### src/rtl/fetch_unit_pkg.sv
// Shared definitions for the instruction-fetch stage.
//   state_e          : FSM encoding (FETCH / WAIT / HOLD)
//   XLEN             : address/data width
//   RESET_PC_DEFAULT : default reset PC
//   PC_INC_DEFAULT   : default sequential PC step in bytes
//   WORD_ALIGN_MASK  : clears bits [1:0] of redirect addresses
package fetch_unit_pkg;

  localparam int unsigned XLEN = 32;

  typedef enum logic [1:0] {
    ST_FETCH = 2'd0,
    ST_WAIT  = 2'd1,
    ST_HOLD  = 2'd2
  } state_e;

  localparam logic [XLEN-1:0] RESET_PC_DEFAULT = 32'h0000_0000;
  localparam int unsigned     PC_INC_DEFAULT   = 4;
  localparam logic [XLEN-1:0] WORD_ALIGN_MASK  = 32'hFFFF_FFFC;

  // Force a redirect target onto a word boundary.
  function automatic logic [XLEN-1:0] word_align(input logic [XLEN-1:0] addr);
    return addr & WORD_ALIGN_MASK;
  endfunction

endpackage

### src/rtl/fetch_unit_pc_next.sv
// Next-PC selection for the fetch stage.
// Ports:
//   pc_q      in  current PC
//   flush     in  restart at flush_pc (highest priority)
//   flush_pc  in  restart address
//   consume   in  downstream accepts held instruction this cycle
//   pc_src    in  take branch on consume
//   result    in  branch target
//   pc_d      out next PC value
//   pc_plus8  out pc_q + 8
module fetch_unit_pc_next
  import fetch_unit_pkg::*;
#(
  parameter int unsigned PC_INC = PC_INC_DEFAULT
) (
  input  logic [XLEN-1:0] pc_q,
  input  logic            flush,
  input  logic [XLEN-1:0] flush_pc,
  input  logic            consume,
  input  logic            pc_src,
  input  logic [XLEN-1:0] result,
  output logic [XLEN-1:0] pc_d,
  output logic [XLEN-1:0] pc_plus8
);

  // Flush > consume&branch > consume > hold; adders wrap at 2^32.
  always_comb begin
    pc_d = pc_q;
    if (flush) begin
      pc_d = word_align(flush_pc);
    end else if (consume) begin
      if (pc_src) pc_d = word_align(result);
      else        pc_d = pc_q + XLEN'(PC_INC);
    end
  end

  assign pc_plus8 = pc_q + XLEN'(8);

endmodule

### src/rtl/fetch_unit.sv
// Instruction-fetch stage: owns the PC, issues one outstanding request at a
// time to instruction memory, and holds the fetched word until downstream
// accepts it. Handles branch redirects and an overriding flush.
// Ports:
//   clk, reset                    clock, synchronous active-high reset
//   IMemReq/IMemAddr              request valid / word address to memory
//   IMemReady                     memory accepts request this cycle
//   IMemRValid/IMemRData          response valid / word
//   Stall                         downstream not accepting Instr
//   PCSrc/Result                  branch taken / target (on consume)
//   Flush/FlushPC                 squash everything, restart address
//   Instr/InstrValid/PC           held instruction, valid, its address
//   PCPlus8                       PC + 8 (combinational)
module fetch_unit
  import fetch_unit_pkg::*;
#(
  parameter logic [31:0] RESET_PC = RESET_PC_DEFAULT,
  parameter int unsigned PC_INC   = PC_INC_DEFAULT
) (
  input  logic        clk,
  input  logic        reset,
  output logic        IMemReq,
  output logic [31:0] IMemAddr,
  input  logic        IMemReady,
  input  logic        IMemRValid,
  input  logic [31:0] IMemRData,
  input  logic        Stall,
  input  logic        PCSrc,
  input  logic [31:0] Result,
  input  logic        Flush,
  input  logic [31:0] FlushPC,
  output logic [31:0] Instr,
  output logic        InstrValid,
  output logic [31:0] PC,
  output logic [31:0] PCPlus8
);

  state_e            state_q, state_d;
  logic [XLEN-1:0]   pc_q, pc_d;
  logic [XLEN-1:0]   instr_q, instr_d;
  logic              valid_q, valid_d;
  logic              discard_q, discard_d;
  logic              req_q, req_d;
  logic              consume;

  // Next-PC mux and PC+8.
  fetch_unit_pc_next #(
    .PC_INC (PC_INC)
  ) u_pc_next (
    .pc_q     (pc_q),
    .flush    (Flush),
    .flush_pc (FlushPC),
    .consume  (consume),
    .pc_src   (PCSrc),
    .result   (Result),
    .pc_d     (pc_d),
    .pc_plus8 (PCPlus8)
  );

  // State and datapath registers.
  always_ff @(posedge clk) begin
    if (reset) begin
      state_q   <= ST_FETCH;
      pc_q      <= word_align(RESET_PC);
      instr_q   <= '0;
      valid_q   <= 1'b0;
      discard_q <= 1'b0;
      req_q     <= 1'b0;
    end else begin
      state_q   <= state_d;
      pc_q      <= pc_d;
      instr_q   <= instr_d;
      valid_q   <= valid_d;
      discard_q <= discard_d;
      req_q     <= req_d;
    end
  end

  // Next-state, squash flag and instruction capture.
  always_comb begin
    state_d   = state_q;
    discard_d = discard_q;
    instr_d   = instr_q;
    valid_d   = valid_q;
    consume   = 1'b0;
    case (state_q)
      ST_FETCH: begin
        // An accepted request always gets a response; a flush here marks it stale.
        if (req_q && IMemReady) begin
          state_d = ST_WAIT;
          if (Flush) discard_d = 1'b1;
        end
      end
      ST_WAIT: begin
        if (IMemRValid) begin
          if (Flush || discard_q) begin
            discard_d = 1'b0;
            state_d   = ST_FETCH;
          end else begin
            instr_d = IMemRData;
            valid_d = 1'b1;
            state_d = ST_HOLD;
          end
        end else if (Flush) begin
          discard_d = 1'b1;
        end
      end
      ST_HOLD: begin
        if (Flush) begin
          valid_d = 1'b0;
          state_d = ST_FETCH;
        end else if (!Stall) begin
          consume = 1'b1;
          valid_d = 1'b0;
          state_d = ST_FETCH;
        end
      end
      default: begin
        state_d = ST_FETCH;
      end
    endcase
  end

  // Request is registered so it is low through reset and rises one cycle after.
  assign req_d      = (state_d == ST_FETCH);

  assign IMemReq    = req_q;
  assign IMemAddr   = pc_q;
  assign Instr      = instr_q;
  assign InstrValid = valid_q;
  assign PC         = pc_q;

endmodule

### config.mk
export PLATFORM = asap7
export DESIGN_NAME = fetch_unit
export DESIGN_NICKNAME = d
export VERILOG_FILES = /design/src/rtl/fetch_unit_pkg.sv /design/src/rtl/fetch_unit_pc_next.sv /design/src/rtl/fetch_unit.sv
export SDC_FILE = /design/constraint.sdc
export NUM_CORES = 1
export LEC_CHECK = 0
export ABC_AREA = 1
export BUFFER_PORTS_ARGS = -buffer_cell BUFx3_ASAP7_75t_R
export CORE_AREA = 1 1 13.9 14.1
export CORNER = TC
export CTS_CLUSTER_DIAMETER = 5
export DETAILED_ROUTE_END_ITERATION = 6
export DIE_AREA = 0 0 14.9 15.1
export GPL_ROUTABILITY_DRIVEN = 0
export GPL_TIMING_DRIVEN = 0
export PLACE_DENSITY = 0.85
export SLEW_MARGIN = 20
export SYNTH_ARGS = -nofsm -noshare
export SYNTH_HDL_FRONTEND = slang
export SYNTH_HIERARCHICAL = 1
export SYNTH_MINIMUM_KEEP_SIZE = 0
export SYNTH_SLANG_ARGS = --single-unit
### constraint.sdc
# times in ps, capacitances in fF
create_clock -name clk -period 730 [get_ports clk]
set_clock_uncertainty 5 [all_clocks]
set_input_delay 182.5 -clock clk [delete_from_list [all_inputs] [get_ports clk]]
set_output_delay 182.5 -clock clk [all_outputs]
set_load 1 [all_outputs]
==> flow_summary.ini, run 1 <==
[outcome]
outcome = completed

[layout]
multi_input_comb_area_um2 = 57.0
commonest_non_fill_non_tap_cell_in_the_layout = BUFx3_ASAP7_75t_R
layout.filler_cells = 901
layout_common_cells = BUFx3_ASAP7_75t_R (231), INVx1_ASAP7_75t_R (109), NAND2x1_ASAP7_75t_R (78)
register_area_um2 = 20.1
final_layout_size_suffix_gt1_share_pct = 51.2
post-route-cell-area_um2 = 114
finalNetCount = 1113
antenna-diode-count = 0
area_growth_from_synthesis_to_layout_pct = 28.1
postLayoutCoreUtil_pct = 68.6

[pwr]
cellPowerDensity_nw_per_um2 = 2700
power_leakage_nw = 114
worst_ir_drop_on_vdd_mv = 1.56

[setup_path]
worst-endpoint-required_ps = 543
timing.critical_path.arrival_ps = 355
worst-setup-path-type = register to primary output
crit_path_max_fo = 7
crit_path_start_kind = register
critical_path_capture_point_type = primary output

[sta]
setup_viol_count_final = 0
achievable-frequency_mhz = 1840
worstMarginPinSlew_ps = 95.8
slew-limit-headroom_pct = 70.1
period_needed_ps = 542
fin_tns_setup_ps = 0
min_period_over_period_pct = 74.3
rsz_0062_raised_after_global_routing = no
timing_hold_violations_final = 0
final_critical_path_setup_slack_ps = 188
final-max-slew-violation-count = 0

[global_routing]
first_global_vias = 6824
maximum_number_of_pins_on_one_net_before_global_route_repair = 15
grt_overflow_total = 0
grt_use_total_pct = 12.1
grt_first_pass_wirelength_um = 3420

[synthesis]
synth_comb_area_leader = simple AND/OR/NAND/NOR gates
synth_top_cell_area_share_pct = 22.5
syn_area_um2 = 89.3
ys_seq_elements = 69
ys_warn_count = 33
synth_simple_gate_area_share_pct = 37.0
synthesis.instances = 772
synth_area_leader_cell = DFFHQNx1_ASAP7_75t_R
post_synth_main_area_contributors = DFFHQNx1_ASAP7_75t_R (23%), NAND2x1_ASAP7_75t_R (7.6%), OAI21x1_ASAP7_75t_R (7.6%)
yosysSeqAreaShare_pct = 22.5
synth_compound_gate_area_share_pct = 21.4
synth-xor-area-share_pct = 5.41
post_synth_num_cell_types = 34
avgSynthCellArea_um2 = 0.116
synth_nets = 875
synth_adder_area_share_pct = 0

[clock_tree]
worst_path_clk_slew_ps = 28
clk_path_buf_depth = 2
htree_num_levels = 3
cts_inserted_buffers = 9
cts_resized = 0
numClockSinks = 69
cts_tree = done
holdBufCountCts = 0
cts.repair_timing.setup_buffer_count = 0
insertion_delay_ps = 66
cell_chosen_for_the_clock_root = BUFx4_ASAP7_75t_R

[die]
core_area_um2 = 167
chipWidth_um = 14.9
die_height_um = 15.1
start_util_pct = 53.6
io_pins = 233
floorplan.rows = 48
dieArea_um2 = 225

[detailed_routing]
route.vias.total = 7162
drt_pass1_iterations = 4
wl_um = 2260
ant_nets = 0
routed_wire_length_per_instance_um = 2.03
drc_errors = 0
drtIter0Drc = 101
vias_per_cell = 6.45

[placed_design]
placedInstanceArea_um2 = 112
portBuffers = 227
dp.final_hpwl_um = 1850
post-place-ws_ps = 235

[worst_hold_path]
hold_wc_path_type = register to register

[run]
drv_cap = 0
## where the power goes
part           total [mW]  internal, mW  switching, mW
Clock              0.0910        0.0410         0.0500
Sequential          0.119         0.117        0.00217
Combinational      0.0985        0.0521         0.0463
## cells in the mapped netlist (all sizes together)
master    n
OAI22     1
OR3       6
NAND2    91
AND3     12
XNOR2     5
OAI21    58
AO21     36
AND2     88
INV     115
NAND3    10
AO32      1
AO22      1
AO221     2
OA21     23
NOR3      2
OA22      6
AOI221    6
NOR2    109
BUF      72
DFFHQN   69
AOI22     3
XOR2     25
AOI21    31
## kinds of logic after synthesis
kind of cell,Yosys count
and+or+nand+nor,318
xor gates and xnor gates,30
AOI/OAI and AO/OA,168
buffers and inverters,187
DFF,69
## stage by stage
step,hold slack [ps],cells,power [mW]
6_report,63.4,1111,0.309
5_1_grt,66.0,1111,0.317
4_1_cts,63.8,1111,0.310
3_5_place_dp,63.9,1095,0.223
3_3_place_gp,63.0,1095,0.222
2_1_floorplan,58.3,772,0.186
## path summary, 6_finish.rpt
kind / start / to / slack (ps) / depth (start not counted)
worst max-delay path: IMemAddr[7] / PCPlus8[23] / 188 / 8
worst min-delay path: InstrValid / InstrValid / 63 / 2
worst max register to register: state_q[0] / IMemAddr[15] / 363 / 10
worst min register to register: InstrValid / InstrValid / 63 / 2
## state kept, by name, indices dropped and copies added, names as in the netlist
| name | cells |
|---|---|
| IMemAddr | 32 |
| discard_q | 1 |
| Instr | 32 |
| InstrValid | 1 |
| state_q | 2 |
| IMemReq | 1 |
## metal layers
layer  wire [µm]  global-route usage (%)
M2           747                    23.6
M7             0                       0
M3          1050                    24.2
M4           346                    7.14
M6             0                       0
M5           117                    4.35
## critical path, cell delays in order (launching register included)
cell and delay, ps:
DFFHQNx1_ASAP7_75t_R 54, INVx1_ASAP7_75t_R 30, NAND2x1_ASAP7_75t_R 41, NOR2x2_ASAP7_75t_R 29, NAND2x2_ASAP7_75t_R 33, NOR2x2_ASAP7_75t_R 23
AND2x4_ASAP7_75t_R 26, XOR2x2_ASAP7_75t_R 32, BUFx3_ASAP7_75t_R 16
## area by class of cell
cell class,count,share of cell area (%)
well taps,96,2.45
multi-input cells,516,49.9
clock inverters,6,0.906
plain buffers,72,6.07
inverters,115,4.55
flip-flops and latches,69,17.6
repair buffers,227,17.4
clock buffers,10,1.19
No activity file was read; power rests on OpenSTA's default activity.
==> run 2, diff against run 1 <==
Settings changed: CORE_AREA 1 1 13.9 14.1 to 1 1 14.8 15, DIE_AREA 0 0 14.9 15.1 to 0 0 15.8 16, PLACE_DENSITY 0.85 to 0.79.
Clock period 730 ps to 450 ps, I/O delays scaled along.
==> run 2 against run 1 <==
Wire length rose by 3.9%. Worst setup slack got worse by 180 ps. First-iteration DRC count fell by 5.0%. Critical path depth rose by 1. Clock-buffer cell count rose by 2. Hold slack got worse by 14 ps. Via count barely moved. Register-to-register slack got worse by 280 ps. Power rose by 64%.
==> flow_summary.ini, run 2 (synthesis results as in run 1) <==
[sta]
slew-limit-headroom_pct = 69.2
setup_viol_count_final = 0
final_critical_path_setup_slack_ps = 9.28
final.hold.worst_slack_ps = 49.8
min_period_over_period_pct = 97.9
fin_tns_setup_ps = 0
achievable-frequency_mhz = 2270
timing_hold_violations_final = 0
period_needed_ps = 441
worstMarginPinSlew_ps = 98.6
final-max-slew-violation-count = 0

[layout]
area_growth_from_synthesis_to_layout_pct = 29.6
antenna-diode-count = 0
final_layout_size_suffix_gt1_share_pct = 53.7
layout_common_cells = BUFx3_ASAP7_75t_R (243), INVx1_ASAP7_75t_R (95), NAND2x1_ASAP7_75t_R (74)
commonest_non_fill_non_tap_cell_in_the_layout = BUFx3_ASAP7_75t_R
post-route-cell-area_um2 = 116
finalNetCount = 1125

[placed_design]
dp.final_hpwl_um = 1910
portBuffers = 227
placedInstanceArea_um2 = 112
post-place-ws_ps = 22.2

[setup_path]
rr_worst_depth = 10
crit_path_start = IMemAddr[3]
reg2reg_slack_ps = 83
worst-setup-path-type = register to primary output
timing.critical_path.arrival_ps = 323
worst-endpoint-required_ps = 333
crit_path_start_kind = register
crit_path_max_fo = 5
crit-reg2reg-launch = state_q[0]
critPathCapture = PCPlus8[23]
critical_path_capture_point_type = primary output
r2r-end = IMemAddr[15]

[die]
floorplan.rows = 51
core_area_um2 = 190
die_height_um = 16
chipWidth_um = 15.8
start_util_pct = 47.1
io_pins = 233
dieArea_um2 = 253

[detailed_routing]
routedLengthm2_um = 781
detailroute.wirelength.m3_um = 1090
route.vias.total = 7160
ant_nets = 0
drc_errors = 0
drtIter0Drc = 96
drt_pass1_iterations = 4
wl_um = 2350
dr_wl_m4_um = 356
routed_wire_length_per_instance_um = 2.08
vias_per_cell = 6.35

[outcome]
outcome = completed

[run]
drv_cap = 0

[global_routing]
grt_overflow_total = 0
first_global_vias = 6842
grt_first_pass_wirelength_um = 3530
grt_use_total_pct = 11.2
maximum_number_of_pins_on_one_net_before_global_route_repair = 13

[clock_tree]
insertion_delay_ps = 65
clk_path_buf_depth = 2
cell_chosen_for_the_clock_root = BUFx4_ASAP7_75t_R
htree_num_levels = 3
numClockSinks = 69
worst_path_clk_slew_ps = 28
cts_inserted_buffers = 9
holdBufCountCts = 0
cts_tree = done

[pwr]
worst_ir_drop_on_vdd_mv = 1.77
cellPowerDensity_nw_per_um2 = 4370
power_leakage_nw = 117

[worst_hold_path]
hold_wc_path_type = input port to register
==> run 2: cell types whose count changed in the layout (fill, tap and decap cells not counted), sizes merged <==
cell	delta
BUF	+14
CKINVDC	-2
INV	-1
==> run 2: final cells by class <==
| class | instances | area, µm² |
|---|---|---|
| timing repair buffer | 239 | 20.9 |
| clock buffer | 12 | 1.68 |
| tap | 102 | 2.97 |
| fill | 1071 | 73.9 |
| inverter | 115 | 5.41 |
| sequential | 69 | 20.1 |
| multi-input combinational | 516 | 57.3 |
| buffer | 72 | 6.97 |
| clock inverter | 3 | 0.292 |
==> run 2: how the worst min path moves through the flow <==
stage	from	to	slack, ps	depth (start not counted)
3_3_place_gp	InstrValid	InstrValid	63	2
6_report	reset	discard_q	50	2
2_1_floorplan	InstrValid	InstrValid	58	2
3_5_place_dp	InstrValid	InstrValid	63	2
4_1_cts	reset	discard_q	49	2
5_1_grt	reset	discard_q	48	2
==> run 2: report_power, final <==
| part | switching (mW) | total, mW | internal, mW |
|---|---|---|---|
| Combinational | 0.0763 | 0.162 | 0.0852 |
| Clock | 0.0742 | 0.149 | 0.0752 |
| Sequential | 0.00398 | 0.194 | 0.190 |
| Total | 0.155 | 0.505 | 0.351 |
==> run 2: stage by stage <==
stage          util, %  total power [mW]  cells
6_report          61.0             0.505   1128
5_1_grt           61.0             0.519   1128
4_1_cts           60.3             0.505   1118
3_5_place_dp      59.1             0.362   1101
3_3_place_gp      59.1             0.360   1101
2_1_floorplan        -             0.301    772
==> run 2: repair_timing <==
item	4_1_cts	5_1_grt
setup endpoints to repair	8	12
setup buffers	2	10
pin swaps	2	10
gates cloned	0	0
endpoints found under the hold margin	0	0
gates resized for setup	8	13
==> run 2: layer usage <==
layer  vias up  GRT usage (%)  share of wire [%]
M1        2856              -                  -
M2        3707           22.0                 33
M3         485           22.2                 47
M4         112           6.55                 15
M5           0           3.97                4.9
M6           0              0                  0
M7           -              0                  0
==> run 2: worst max-delay path, cell delays in order, from the launching register on <==
cell,delay [ps]
DFFHQNx1_ASAP7_75t_R,58
INVx2_ASAP7_75t_R,13
BUFx6f_ASAP7_75t_R,23
NAND2x2_ASAP7_75t_R,19
NOR2x2_ASAP7_75t_R,20
NAND2x2_ASAP7_75t_R,27
NOR2x2_ASAP7_75t_R,21
AND2x4_ASAP7_75t_R,25
XOR2x2_ASAP7_75t_R,32
BUFx3_ASAP7_75t_R,16
